==> src/rtl/rv64_pkg.sv <==
// Shared RV64 writeback types: load funct3 encodings and the {rd,data} write request.
package rv64_pkg;

   localparam logic [2:0] F3_LB  = 3'b000;
   localparam logic [2:0] F3_LH  = 3'b001;
   localparam logic [2:0] F3_LW  = 3'b010;
   localparam logic [2:0] F3_LD  = 3'b011;
   localparam logic [2:0] F3_LBU = 3'b100;
   localparam logic [2:0] F3_LHU = 3'b101;
   localparam logic [2:0] F3_LWU = 3'b110;

   typedef struct packed {
      logic [4:0]  rd;
      logic [63:0] data;
   } wb_req_t;

endpackage

==> src/rtl/load_extend.sv <==
// Combinational load alignment and sign/zero extension of a 64-bit doubleword by funct3/offset.
module load_extend
   import rv64_pkg::*;
(
   input  logic [2:0]  funct3,
   input  logic [2:0]  offset,
   input  logic [63:0] rdata,
   output logic [63:0] data
);

   logic [2:0]  eff;
   logic [63:0] shifted;

   // Offset bits below the access size are dropped; alignment faults are handled upstream.
   always_comb begin
      eff = offset;
      case (funct3[1:0])
         2'b00:   eff = offset;
         2'b01:   eff = {offset[2:1], 1'b0};
         2'b10:   eff = {offset[2], 2'b00};
         default: eff = 3'b000;
      endcase
   end

   assign shifted = rdata >> {eff, 3'b000};

   always_comb begin
      data = shifted;
      case (funct3)
         F3_LB:   data = {{56{shifted[7]}},  shifted[7:0]};
         F3_LH:   data = {{48{shifted[15]}}, shifted[15:0]};
         F3_LW:   data = {{32{shifted[31]}}, shifted[31:0]};
         F3_LBU:  data = {56'd0, shifted[7:0]};
         F3_LHU:  data = {48'd0, shifted[15:0]};
         F3_LWU:  data = {32'd0, shifted[31:0]};
         default: data = shifted;
      endcase
   end

endmodule

==> src/rtl/regfile_writeback.sv <==
// Merges ALU and load results into one registered RegisterFile write per cycle (1-cycle latency).
// A colliding ALU result parks in a one-entry skid; both readies drop while it is full.
module regfile_writeback
   import rv64_pkg::*;
#(
   parameter int N     = 64,
   parameter int CNT_W = 32
) (
   input  logic             clk,
   input  logic             reset,
   input  logic             alu_valid,
   output logic             alu_ready,
   input  logic [4:0]       alu_rd,
   input  logic [N-1:0]     alu_data,
   input  logic             ld_valid,
   output logic             ld_ready,
   input  logic [4:0]       ld_rd,
   input  logic [2:0]       ld_funct3,
   input  logic [2:0]       ld_offset,
   input  logic [N-1:0]     ld_rdata,
   output logic             writeEnable,
   output logic [4:0]       rd,
   output logic [N-1:0]     writerData,
   output logic [CNT_W-1:0] wb_count
);

   if (N != 64) begin : g_bad_width
      $error("regfile_writeback supports only N=64");
   end

   localparam logic [CNT_W-1:0] CNT_ONE = 1;

   wb_req_t          skid_q;
   wb_req_t          out_q;
   wb_req_t          alu_req;
   wb_req_t          ld_req;
   wb_req_t          sel;
   logic             skid_full;
   logic             sel_vld;
   logic             wr;
   logic             skid_load;
   logic             we_q;
   logic [CNT_W-1:0] cnt_q;
   logic [63:0]      ld_ext;

   load_extend u_load_extend (
      .funct3 (ld_funct3),
      .offset (ld_offset),
      .rdata  (ld_rdata),
      .data   (ld_ext)
   );

   assign alu_req = '{rd: alu_rd, data: alu_data};
   assign ld_req  = '{rd: ld_rd,  data: ld_ext};

   // Priority: parked ALU result, then load, then ALU bypass.
   always_comb begin
      sel     = skid_q;
      sel_vld = 1'b0;
      if (skid_full) begin
         sel     = skid_q;
         sel_vld = 1'b1;
      end else if (ld_valid) begin
         sel     = ld_req;
         sel_vld = 1'b1;
      end else if (alu_valid) begin
         sel     = alu_req;
         sel_vld = 1'b1;
      end
   end

   assign wr        = sel_vld && (sel.rd != 5'd0);
   assign skid_load = !skid_full && ld_valid && alu_valid && (alu_rd != 5'd0);

   always_ff @(posedge clk or posedge reset) begin
      if (reset) begin
         skid_q    <= '0;
         skid_full <= 1'b0;
         out_q     <= '0;
         we_q      <= 1'b0;
         cnt_q     <= '0;
      end else begin
         we_q <= wr;
         if (wr) begin
            out_q <= sel;
            cnt_q <= cnt_q + CNT_ONE;
         end
         if (skid_full) begin
            skid_full <= 1'b0;
         end else if (skid_load) begin
            skid_full <= 1'b1;
            skid_q    <= alu_req;
         end
      end
   end

   assign alu_ready   = !skid_full;
   assign ld_ready    = !skid_full;
   assign writeEnable = we_q;
   assign rd          = out_q.rd;
   assign writerData  = out_q.data;
   assign wb_count    = cnt_q;

endmodule
==> config.mk <==
export PLATFORM = ihp-sg13g2
export DESIGN_NAME = regfile_writeback
export DESIGN_NICKNAME = d
export VERILOG_FILES = /design/src/rtl/rv64_pkg.sv /design/src/rtl/load_extend.sv /design/src/rtl/regfile_writeback.sv
export SDC_FILE = /design/constraint.sdc
export NUM_CORES = 1
export LEC_CHECK = 0
export ABC_AREA = 1
export BUFFER_PORTS_ARGS = -buffer_cell sg13g2_buf_2
export CAP_MARGIN = 0
export CORE_MARGIN = 30
export CORE_UTILIZATION = 52
export CTS_BUF_LIST = sg13g2_buf_8
export DETAILED_ROUTE_END_ITERATION = 8
export PLACE_DENSITY_LB_ADDON = 0.12
export SYNTH_ARGS = -nofsm -noshare
export SYNTH_HDL_FRONTEND = slang
export SYNTH_SLANG_ARGS = --single-unit
==> constraint.sdc <==
create_clock -name clk -period 3.9 [get_ports clk]
set_input_delay 0.39 -clock clk [delete_from_list [all_inputs] [get_ports clk]]
set_output_delay 0.39 -clock clk [all_outputs]
set_load 0.05 [all_outputs]
==> qor.txt, run 1 <==
Hold buffers post-CTS = 0
Number of setup violations in the final report = 0
Worst-Margin Slew = 444.3 ps
DIE HEIGHT = 251.0 um
RePlAce Congestion = 0.5747
Area of the multi-input gates = 9005 um^2
Vias per cell = 6.308
Avg Cell Area, Syn = 14.90 um^2
Final TNS setup = 0 ps
Setup Buffers After CTS = 0
Power Density = 244.9 nW/um^2
CTS sink cnt = 172
Metal4 WL = 2.356 mm
Largest net degree at the start of global routing = 17
Skew final = 15.42 ps
Fin util = 62.45%
#FFs+latches synth = 172
Cell Rows = 50
RSZ-0062 raised after global routing = false
Proportion of synthesized chip area in sequential cells = 44.44%
Clk slew on worst S/H paths = 30 ps
Critical path buffers and inverters = 5
WL/cell = 31.81 um
DR top layer = Metal5
Setup Crit Path Kind = reg2reg
CTS tree = built
Hold Vio Cnt, Final = 0
CTS HTree Levels = 5
Fin worst setup slack = 1483 ps
TAP cells = 0
Gr usage total = 10.84%
Distinct cells, synth = 34
Grt total ovfl = 0
Mapped Cells = 1273
Minimum clock period = 2417 ps
Place WS = 1345 ps
First drt pass iteration count = 4
Port Buffer Count = 251
Max incr delay on CP = 400 ps
Critical Path Most Common Cell = buf_1
Critical path's slowest cell = nor3_1
Initial Util = 52.65%
Register area = 8426 um^2
Final #Nets = 1778
CTS Buffer Depth = 3
DRT Metal2 WL = 25.75 mm
First-pass GRT wire length = 77.46 mm
Routed via count = 10350
Detailed placer's ending HPWL = 42.75 mm
R2R setup slack = 1480 ps
Antenna cells = 0
Slew HR = 82.28%
Fraction of layout instances using a drive strength above 1 = 20.55%
Clock root cell = buf_8
Post-DRT Antenna Nets = 0
DR DRC count = 0
Syn nets = 1421
Max-Cap Viols = 0
WL Metal3 = 24.05 mm
Synth-to-Final Area Change = 18.62%
Mapped cell area = 18960 um^2
Outcome = complete, but fails checks
Io pins = 252
CP max FO = 8
Width of the die = 251.0 um
Worst-Skew Late Latency = 310 ps
TritonCTS Buffers = 49
VDD IR max = 0.007408 V
Leak = 973.1 nW
Data required, critical path = 4090 ps
Vias in the first global route = 10610
Cell Chain, Critical Path = buf_1 -> nor3_1 -> inv_1 -> nor2_1 -> nor3_1 -> nor2_1 -> nand2_1 -> nand2_1 -> buf_1 -> buf_1 -> buf_1 -> nand2_1 -> nand2_2
Synthesis Warnings = 1
Max-slew violations = 0
Filler Cells Inserted = 1948
Total length of routed wires = 52.18 mm
Violated checks = fanout limit
Max-fanout violation count = 1
Crit path max-delay family = simple AND/OR/NAND/NOR gates
Fin crit share = 61.98%
Initial antenna violation count = 0
Post_cts resized = 0
Worst endpoint data arrival time = 2610 ps
Total Die Area = 62980 um^2
Hold Crit Class = in2reg
Hold Slack = 274.1 ps
Initial drt markers = 829
Critical Path Sink Type = register
Critical Path Source Type = register
Max Freq = 413.7 MHz
Total core area = 36020 um^2
Final Power = 5.509 mW
final timing paths:
path | start | to | cells after the start
worst max-delay path | skid_full$_DFF_PP0_ | writerData[23]$_DFFE_PP0P_ | 13
worst min-delay path | alu_data[5] | skid_q[5]$_DFFE_PP0P_ | 3
worst max register to register | skid_full$_DFF_PP0_ | writerData[23]$_DFFE_PP0P_ | 13
worst min register to register | writerData[42]$_DFFE_PP0P_ | writerData[42]$_DFFE_PP0P_ | 2
max in group asynchronous | reset | skid_q[68]$_DFFE_PP0P_ | 7
min in group asynchronous | reset | writerData[41]$_DFFE_PP0P_ | 3
metal layers:
metal	vias to the layer above	track usage (%)
Metal5	-	0
Metal4	2	0.2494
Metal3	382	17.71
Metal2	4786	26.30
Metal1	5175	-
cell families (layout without fill, tap and decap cells):
logic type      after synthesis  in the layout  synth area share, %
compound gates              272            272                14.94
xor+xnor                     21             21                1.608
buf+inv                     178            545                8.076
flops                       172            172                44.44
mux                          64             64                6.124
simple gates                566            566                24.81
cells in the mapped netlist:
cell / n / share of area [%]
nor2b_2: 1 / 0.067
xor2_1: 7 / 0.54
nand3b_1: 2 / 0.13
nor2b_1: 25 / 1.2
mux2_1: 64 / 6.1
nand2b_2: 6 / 0.46
buf_16: 1 / 0.24
buf_1: 47 / 1.8
nand2_2: 14 / 0.80
nor3_2: 6 / 0.52
nand2b_1: 66 / 3.2
buf_8: 9 / 1.1
nor4_1: 2 / 0.11
and3_1: 1 / 0.067
o21ai_1: 124 / 5.9
buf_2: 20 / 0.96
a21oi_1: 64 / 3.1
inv_1: 76 / 2.2
nor2_2: 3 / 0.17
a221oi_1: 55 / 4.2
inv_2: 2 / 0.077
inv_4: 3 / 0.17
xnor2_1: 14 / 1.1
and2_1: 3 / 0.14
dfrbpq_1: 172 / 44
buf_4: 20 / 1.5
a21oi_2: 2 / 0.15
nor2_1: 54 / 2.1
nand3_1: 61 / 2.9
a21o_1: 4 / 0.27
nand2_1: 283 / 11
nand4_1: 31 / 1.8
nor3_1: 8 / 0.38
a22oi_1: 23 / 1.3
cell type report:
type                            instances  share of cell area, %
Timing Repair Buffer                  403                  15.03
Inverter                               81                  2.049
Clock buffer                           49                  5.138
Multi-Input combinational cell        923                  40.03
Clock inverter                         12                 0.2904
Sequential cell                       172                  37.46
tightest hold or removal path, delay by kind of cell:
kind | cells | cell delay (ps)
AOI/OAI and AO/OA | 1 | 30
buffers and inverters | 1 | 60
and+or+nand+nor | 1 | 60
stage by stage:
stage | cell area (um^2) | instances
6_report | 22490 | 1640
3_5_place_dp | 21270 | 1579
5_1_grt | 22490 | 1640
3_3_place_gp | 21270 | 1579
4_1_cts | 22490 | 1640
2_1_floorplan | 18960 | 1273
power breakdown:
| group | internal (mW) | switching (mW) |
|---|---|---|
| logic | 0.400 | 0.734 |
| clock network | 0.929 | 0.550 |
| registers | 2.76 | 0.135 |
registers in the layout, summed over array words and instances (netlist names):
signal       cells
wb_count        32
writeEnable      1
rd               5
writerData      64
skid_q          69
skid_full        1
cells in the final DEF (no fill, tap or decap), drive strengths merged:
cell type and count:
a21o 4, a21oi 66, a221oi 55, a22oi 23, and2 3, and3 1, buf 452, dfrbpq 172
inv 93, mux2 64, nand2 297, nand2b 72, nand3 61, nand3b 2, nand4 31, nor2 57
nor2b 26, nor3 14, nor4 2, o21ai 124, xnor2 14, xor2 7
No activity file was read; power rests on OpenSTA's default activity.
==> run 2, diff against run 1 <==
==> constraint.sdc (replaced) <==
create_clock -name clk -period 2.3 [get_ports clk]
set_input_delay 0.23 -clock clk [delete_from_list [all_inputs] [get_ports clk]]
set_output_delay 0.23 -clock clk [all_outputs]
set_load 0.05 [all_outputs]
==> run 2 against run 1 <==
  * The flow still finishes with violations (fanout limit)
  * First-iteration DRC count is 3.9% higher
  * Clock skew fell by 4.5 ps
  * Hold slack worse by 170 ps
  * Highest routed layer unchanged
==> qor.txt, run 2 (same netlist as run 1, synthesis figures left out) <==
Synth-to-Final Area Change = 19.72%
Worst-Skew Late Latency = 310 ps (about the same)
Slew HR = 84.66% (+2.4 points)
Area of the multi-input gates = 9005 um^2 (unchanged)
CTS tree = built
Filler Cells Inserted = 1991 (+2.2%)
Detailed placer's ending HPWL = 43.46 mm (+1.7%)
CTS Buffer Depth = 3 (unchanged)
TAP cells = 0 (unchanged)
Clk slew on worst S/H paths = 30 ps (about the same)
Fin util = 63.03% (+0.58 points)
Setup Crit Path Kind = reg2reg
Max-slew violations = 0 (unchanged)
DR DRC count = 0 (unchanged)
Io pins = 252 (unchanged)
Cell Rows = 50 (unchanged)
Width of the die = 251.0 um (unchanged)
Max reg flops = 69 (unchanged)
Power Density = 412.6 nW/um^2 (+68%)
Fin crit share = 83.80% (+22 points)
WL/cell = 31.83 um (about the same)
Minimum clock period = 1927 ps (-490.1 ps)
NetSw = 2.418 mW (+70%)
VDD IR max = 0.02938 V (+300%)
First drt pass iteration count = 5 (+1)
Max Freq = 518.8 MHz (+25%)
Data required, critical path = 2490 ps (-1600 ps)
Initial drt markers = 861 (+3.9%)
CTS HTree Levels = 5 (unchanged)
Critical Path Sink Type = register
Routed via count = 10490 (+1.4%)
Antenna cells = 0 (unchanged)
Max-Cap Viols = 0 (unchanged)
Leak = 953.4 nW (-2.0%)
Number of setup violations in the final report = 0 (unchanged)
Gr usage total = 10.89% (+0.052 points)
Skew final = 10.95 ps (-4.469 ps)
Vias per cell = 6.332 (+0.37%)
Final TNS setup = 0 ps (unchanged)
Max-fanout violation count = 1 (unchanged)
Port Buffer Count = 251 (unchanged)
Setup Buffers After CTS = 0 (unchanged)
DIE HEIGHT = 251.0 um (unchanged)
Worst-Margin Slew = 384.6 ps (-59.73 ps)
Hold Crit Class = in2reg
RSZ-0062 raised after global routing = false
Final #Nets = 1794 (+0.90%)
Power Internal = 6.948 mW (+70%)
First-pass GRT wire length = 77.47 mm (about the same)
TritonCTS Buffers = 49 (unchanged)
Clock root cell = buf_8
Initial Util = 52.65% (unchanged)
Combinational share of power = 20.9% (+0.3 points)
Reg with most FFs = skid_q
Hold buffers post-CTS = 0 (unchanged)
Grt total ovfl = 0 (unchanged)
Flop pwr share = 52.3% (-0.3 points)
Commonest non-fill, non-tap cell in the layout = nand2_1
Total core area = 36020 um^2 (unchanged)
Vias in the first global route = 10640 (+0.32%)
Total Die Area = 62980 um^2 (unchanged)
Fraction of layout instances using a drive strength above 1 = 21.44% (+0.89 points)
Post_cts resized = 0 (unchanged)
Most frequent cells in the layout = 283 x nand2_1, 262 x buf_2, 172 x dfrbpq_1
RePlAce Congestion = 0.5568 (-3.1%)
Worst endpoint data arrival time = 2110 ps (-500 ps)
Post-DRT Antenna Nets = 0 (unchanged)
Clk pwr share = 26.8% (about the same)
Register area = 8426 um^2 (unchanged)
Critical Path Source Type = register
Hold Vio Cnt, Final = 0 (unchanged)
CP max FO = 7 (-1)
Initial antenna violation count = 0 (unchanged)
Sw Ratio = 25.81% (+0.052 points)
CTS sink cnt = 172 (unchanged)
Violated checks = fanout limit
Total length of routed wires = 52.71 mm (+1.0%)
Outcome = complete, but fails checks
Largest net degree at the start of global routing = 17 (unchanged)
## run 2: changes by cell type in the layout (fill, tap and decap cells not counted), sizes merged
| cell | before | now |
|---|---|---|
| buf | 452 | 468 |
## run 2: area by class of cell
cell class / instances / share of cell area, %
multi-input cells: 923 / 39.67
clock inverters: 12 / 0.2877
inverters: 81 / 2.038
repair buffers: 419 / 15.80
flip-flops and latches: 172 / 37.12
clock buffers: 49 / 5.091
## run 2: power by group through the flow
stage	Combinational, mW	Sequential, mW	Clock, mW
after floorplan	0.826	5.40	0
after global placement	1.94	4.92	0
after detailed placement	1.96	4.93	0
after CTS	1.96	4.91	2.52
after global routing	2.11	4.95	2.67
final	1.96	4.90	2.51
## run 2: per-layer routing
| metal | global-route usage, % | share of wire, % | up-vias | wire (um) |
|---|---|---|---|---|
| Metal3 | 17.62 | 46 | 404 | 23990 |
| Metal5 | 0 | 0.16 | - | 86 |
| Metal2 | 26.56 | 49 | 4859 | 25870 |
| Metal1 | - | - | 5215 | - |
| Metal4 | 0.3394 | 5.2 | 7 | 2765 |
## run 2: metrics by stage
stage / setup slack [ps] / area, um^2 / std cells / power [mW] / hold WS, ps
floorplan: 374.3 / 18960 / 1273 / 6.225 / 265.7
global placement: 297.2 / 21480 / 1595 / 6.861 / 275.9
detailed placement: 217.6 / 21480 / 1595 / 6.891 / 280.9
CTS: 377.3 / 22700 / 1656 / 9.394 / 83.71
global route: 162.2 / 22700 / 1656 / 9.718 / 86.58
finish: 372.7 / 22700 / 1656 / 9.367 / 105.4
## run 2: worst max-delay path, cell delays in order, from the launching register on
cell and delay, ps:
dfrbpq_1 240, inv_1 190, nand2_1 210, nand2b_1 80
nand3_1 140, nor2b_1 130, nand2_1 60, nand4_1 330
nor2_1 230, nand3_1 110, nand2_1 50, nand2_1 40
## run 2: final timing paths
path                            slack, ps                    endpoint                       start  depth (start not counted)
worst max-delay path                  370    wb_count[28]$_DFFE_PP0P_         skid_full$_DFF_PP0_                         11
worst min-delay path                  110       skid_q[6]$_DFFE_PP0P_                 alu_data[6]                          3
worst max register to register        370    wb_count[28]$_DFFE_PP0P_         skid_full$_DFF_PP0_                         11
worst min register to register        290  writerData[56]$_DFFE_PP0P_  writerData[56]$_DFFE_PP0P_                          2
max in group asynchronous            1330  writerData[24]$_DFFE_PP0P_                       reset                          5
min in group asynchronous             210      skid_q[64]$_DFFE_PP0P_                       reset                          2
==> run 3, diff against run 2 <==
==> constraint.sdc (replaced) <==
create_clock -name clk -period 1.95 [get_ports clk]
set_input_delay 0.195 -clock clk [delete_from_list [all_inputs] [get_ports clk]]
set_output_delay 0.195 -clock clk [all_outputs]
set_load 0.05 [all_outputs]
==> run 3 against run 2 <==
  * The flow still finishes with violations (fanout limit)
  * Global-route usage about the same
  * Register-to-register slack got worse by 200 ps
  * Power increased by 18%
  * Cell count increased by 0.85%
  * First-iteration DRC count decreased by 9.2%
  * Sequential power increased by 18%
  * Critical path depth unchanged
  * Design area increased by 0.78%
  * Count of clock-buffer cells in the layout unchanged
  * Sequential cell count unchanged
  * Hold slack got worse by 25 ps
  * Combinational power increased by 18%
  * Critical path type unchanged
==> qor.txt, run 3 (same netlist as run 1, synthesis figures left out) <==
Vias in the first global route = 10620 (-0.21%)
Clk slew on worst S/H paths = 30 ps (about the same)
Critical Path Most Common Cell = nor2_1
Worst-Skew Late Latency = 310 ps (about the same)
Hold Vio Cnt, Final = 0 (unchanged)
Post_cts resized = 0 (unchanged)
Critical path buffers and inverters = 3 (+2)
Largest net degree at the start of global routing = 17 (unchanged)
First drt pass iteration count = 5 (unchanged)
Worst-Margin Slew = 260.3 ps (-124.3 ps)
Initial Util = 52.65% (unchanged)
Post-route cell area = 22880 um^2 (+0.78%)
Number of setup violations in the final report = 0 (unchanged)
Hold path start = alu_data[6]
Post-DP Area = 21640 um^2 (+0.76%)
Cell Rows = 50 (unchanged)
Io pins = 252 (unchanged)
Max-slew violations = 0 (unchanged)
Dpl cells = 1609 (+0.88%)
Metal3 GRT Util = 17.71% (+0.087 points)
Post-DRT Antenna Nets = 0 (unchanged)
TritonCTS Buffers = 49 (unchanged)
Critical Path Source Type = register
Hold Slack = 80.10 ps (-25.33 ps)
Final #Nets = 1808 (+0.78%)
Fin crit share = 91.03% (+7.2 points)
Metal4 usage = 0.2494% (-0.090 points)
Violated checks = fanout limit
Total length of routed wires = 52.84 mm (+0.24%)
CTS HTree Levels = 5 (unchanged)
Hold buffers post-CTS = 0 (unchanged)
Reg with most FFs = skid_q
Commonest non-fill, non-tap cell in the layout = nand2_1
Leak = 959.2 nW (+0.61%)
Crit path max-delay family = simple AND/OR/NAND/NOR gates
Place WS = 20.89 ps (-196.7 ps)
Synth-to-Final Area Change = 20.66%
Power Density = 483.9 nW/um^2 (+17%)
R2R Path End = writerData[19]$_DFFE_PP0P_
Initial drt markers = 782 (-9.2%)
Skew final = 8.261 ps (-2.688 ps)
Fin worst setup slack = 174.8 ps (-197.8 ps)
Setup Buffers After CTS = 0 (unchanged)
Hold endpoint = skid_q[6]$_DFFE_PP0P_
Fin util = 63.53% (+0.49 points)
Critical path's slowest cell = dfrbpq_1
TAP cells = 0 (unchanged)
Worst endpoint data arrival time = 1960 ps (-150 ps)
Outcome = complete, but fails checks
Max reg flops = 69 (unchanged)
DR DRC count = 0 (unchanged)
Final Power = 11.07 mW (+18%)
Max incr delay on CP = 250 ps (-80 ps)
Total core area = 36020 um^2 (unchanged)
R2R setup slack = 170 ps (-200 ps)
Antenna cells = 0 (unchanged)
Cell Chain, Critical Path = buf_1 -> nor2_1 -> nor2_1 -> nor3_1 -> nor2_1 -> a21oi_2 -> buf_8 -> buf_1 -> o21ai_1 -> nand2b_1 -> nand2_1
Gr busiest metal = Metal2
Max-fanout violation count = 1 (unchanged)
Data required, critical path = 2130 ps (-360 ps)
VDD IR max = 0.01180 V (-60%)
Final TNS setup = 0 ps (unchanged)
Filler Cells Inserted = 1935 (-2.8%)
WL/cell = 31.64 um (-0.60%)
Max Freq = 563.3 MHz (+8.6%)
RSZ-0062 raised after global routing = false
Final Non-Filler Cells = 1670 (+0.85%)
Initial antenna violation count = 0 (unchanged)
CTS tree = built
CTS sink cnt = 172 (unchanged)
Routed via count = 10500 (+0.17%)
CTS Buffer Depth = 3 (unchanged)
Setup Crit Path Kind = reg2reg
Grt total ovfl = 0 (unchanged)
Hold Crit Class = in2reg
Slew HR = 89.62% (+5.0 points)
Total Die Area = 62980 um^2 (unchanged)
Critical Path Sink Type = register
Reg2reg path depth = 11 (unchanged)
Max-Cap Viols = 0 (unchanged)
CP max FO = 8 (+1)
Most frequent cells in the layout = 282 x nand2_1, 268 x buf_2, 172 x dfrbpq_1
DIE HEIGHT = 251.0 um (unchanged)
Metal2 GRT Util = 26.40% (-0.16 points)
RePlAce Congestion = 0.5496 (-1.3%)
Clock root cell = buf_8
Gr usage total = 10.86% (-0.031 points)
Port Buffer Count = 251 (unchanged)
R2r startpoint = skid_full$_DFF_PP0_
Vias per cell = 6.289 (-0.67%)
Fraction of layout instances using a drive strength above 1 = 21.92% (+0.48 points)
Minimum clock period = 1775 ps (-152.2 ps)
Detailed placer's ending HPWL = 43.54 mm (+0.17%)
Width of the die = 251.0 um (unchanged)
First-pass GRT wire length = 77.26 mm (-0.28%)
Hold path depth = 3 (unchanged)
run 3: changes by cell type in the layout (fill, tap and decap cells not counted), moves of 2 or more:
| cell | change |
|---|---|
| buf_1 | +6 |
| buf_4 | -2 |
| buf_2 | +6 |
| buf_8 | +4 |
run 3: where the power goes:
group          total (mW)  internal (mW)  switching, mW
clock network        2.97           1.86           1.11
logic                2.31          0.828           1.48
registers            5.79           5.52          0.269
run 3: worst register-to-register path, delay by kind of cell (launching register included):
family | cells | stage delay [ps]
buffers and inverters | 3 | 450
and+or+nand+nor | 6 | 630
DFF | 1 | 250
AOI/OAI and AO/OA | 2 | 320
run 3: worst max path at each step:
stage / startpoint / depth (start not counted) / to / slack, ps
finish: skid_full$_DFF_PP0_ / 11 / writerData[19]$_DFFE_PP0P_ / 170
detailed placement: ld_funct3[1] / 14 / writerData[6]$_DFFE_PP0P_ / 20
global route: wb_count[1]$_DFFE_PP0P_ / 12 / wb_count[28]$_DFFE_PP0P_ / 30
global placement: ld_funct3[1] / 14 / writerData[6]$_DFFE_PP0P_ / 20
floorplan: reset / 1 / rd[0]$_DFFE_PP0P_ / 60
CTS: skid_full$_DFF_PP0_ / 11 / writerData[20]$_DFFE_PP0P_ / 160
run 3: final cells by class:
cell class	count	area [um^2]	area share (%)
Sequential cell	172	8426	36.83
Multi-Input combinational cell	923	9019	39.42
Clock buffer	49	1156	5.052
Clock inverter	12	65.32	0.2855
Inverter	81	462.7	2.022
Timing Repair Buffer	433	3750	16.39
run 3: metal layers:
metal,vias up,routed length [um]
Metal5,-,99
Metal4,11,2692
Metal3,416,24180
Metal2,4828,25870
Metal1,5248,-
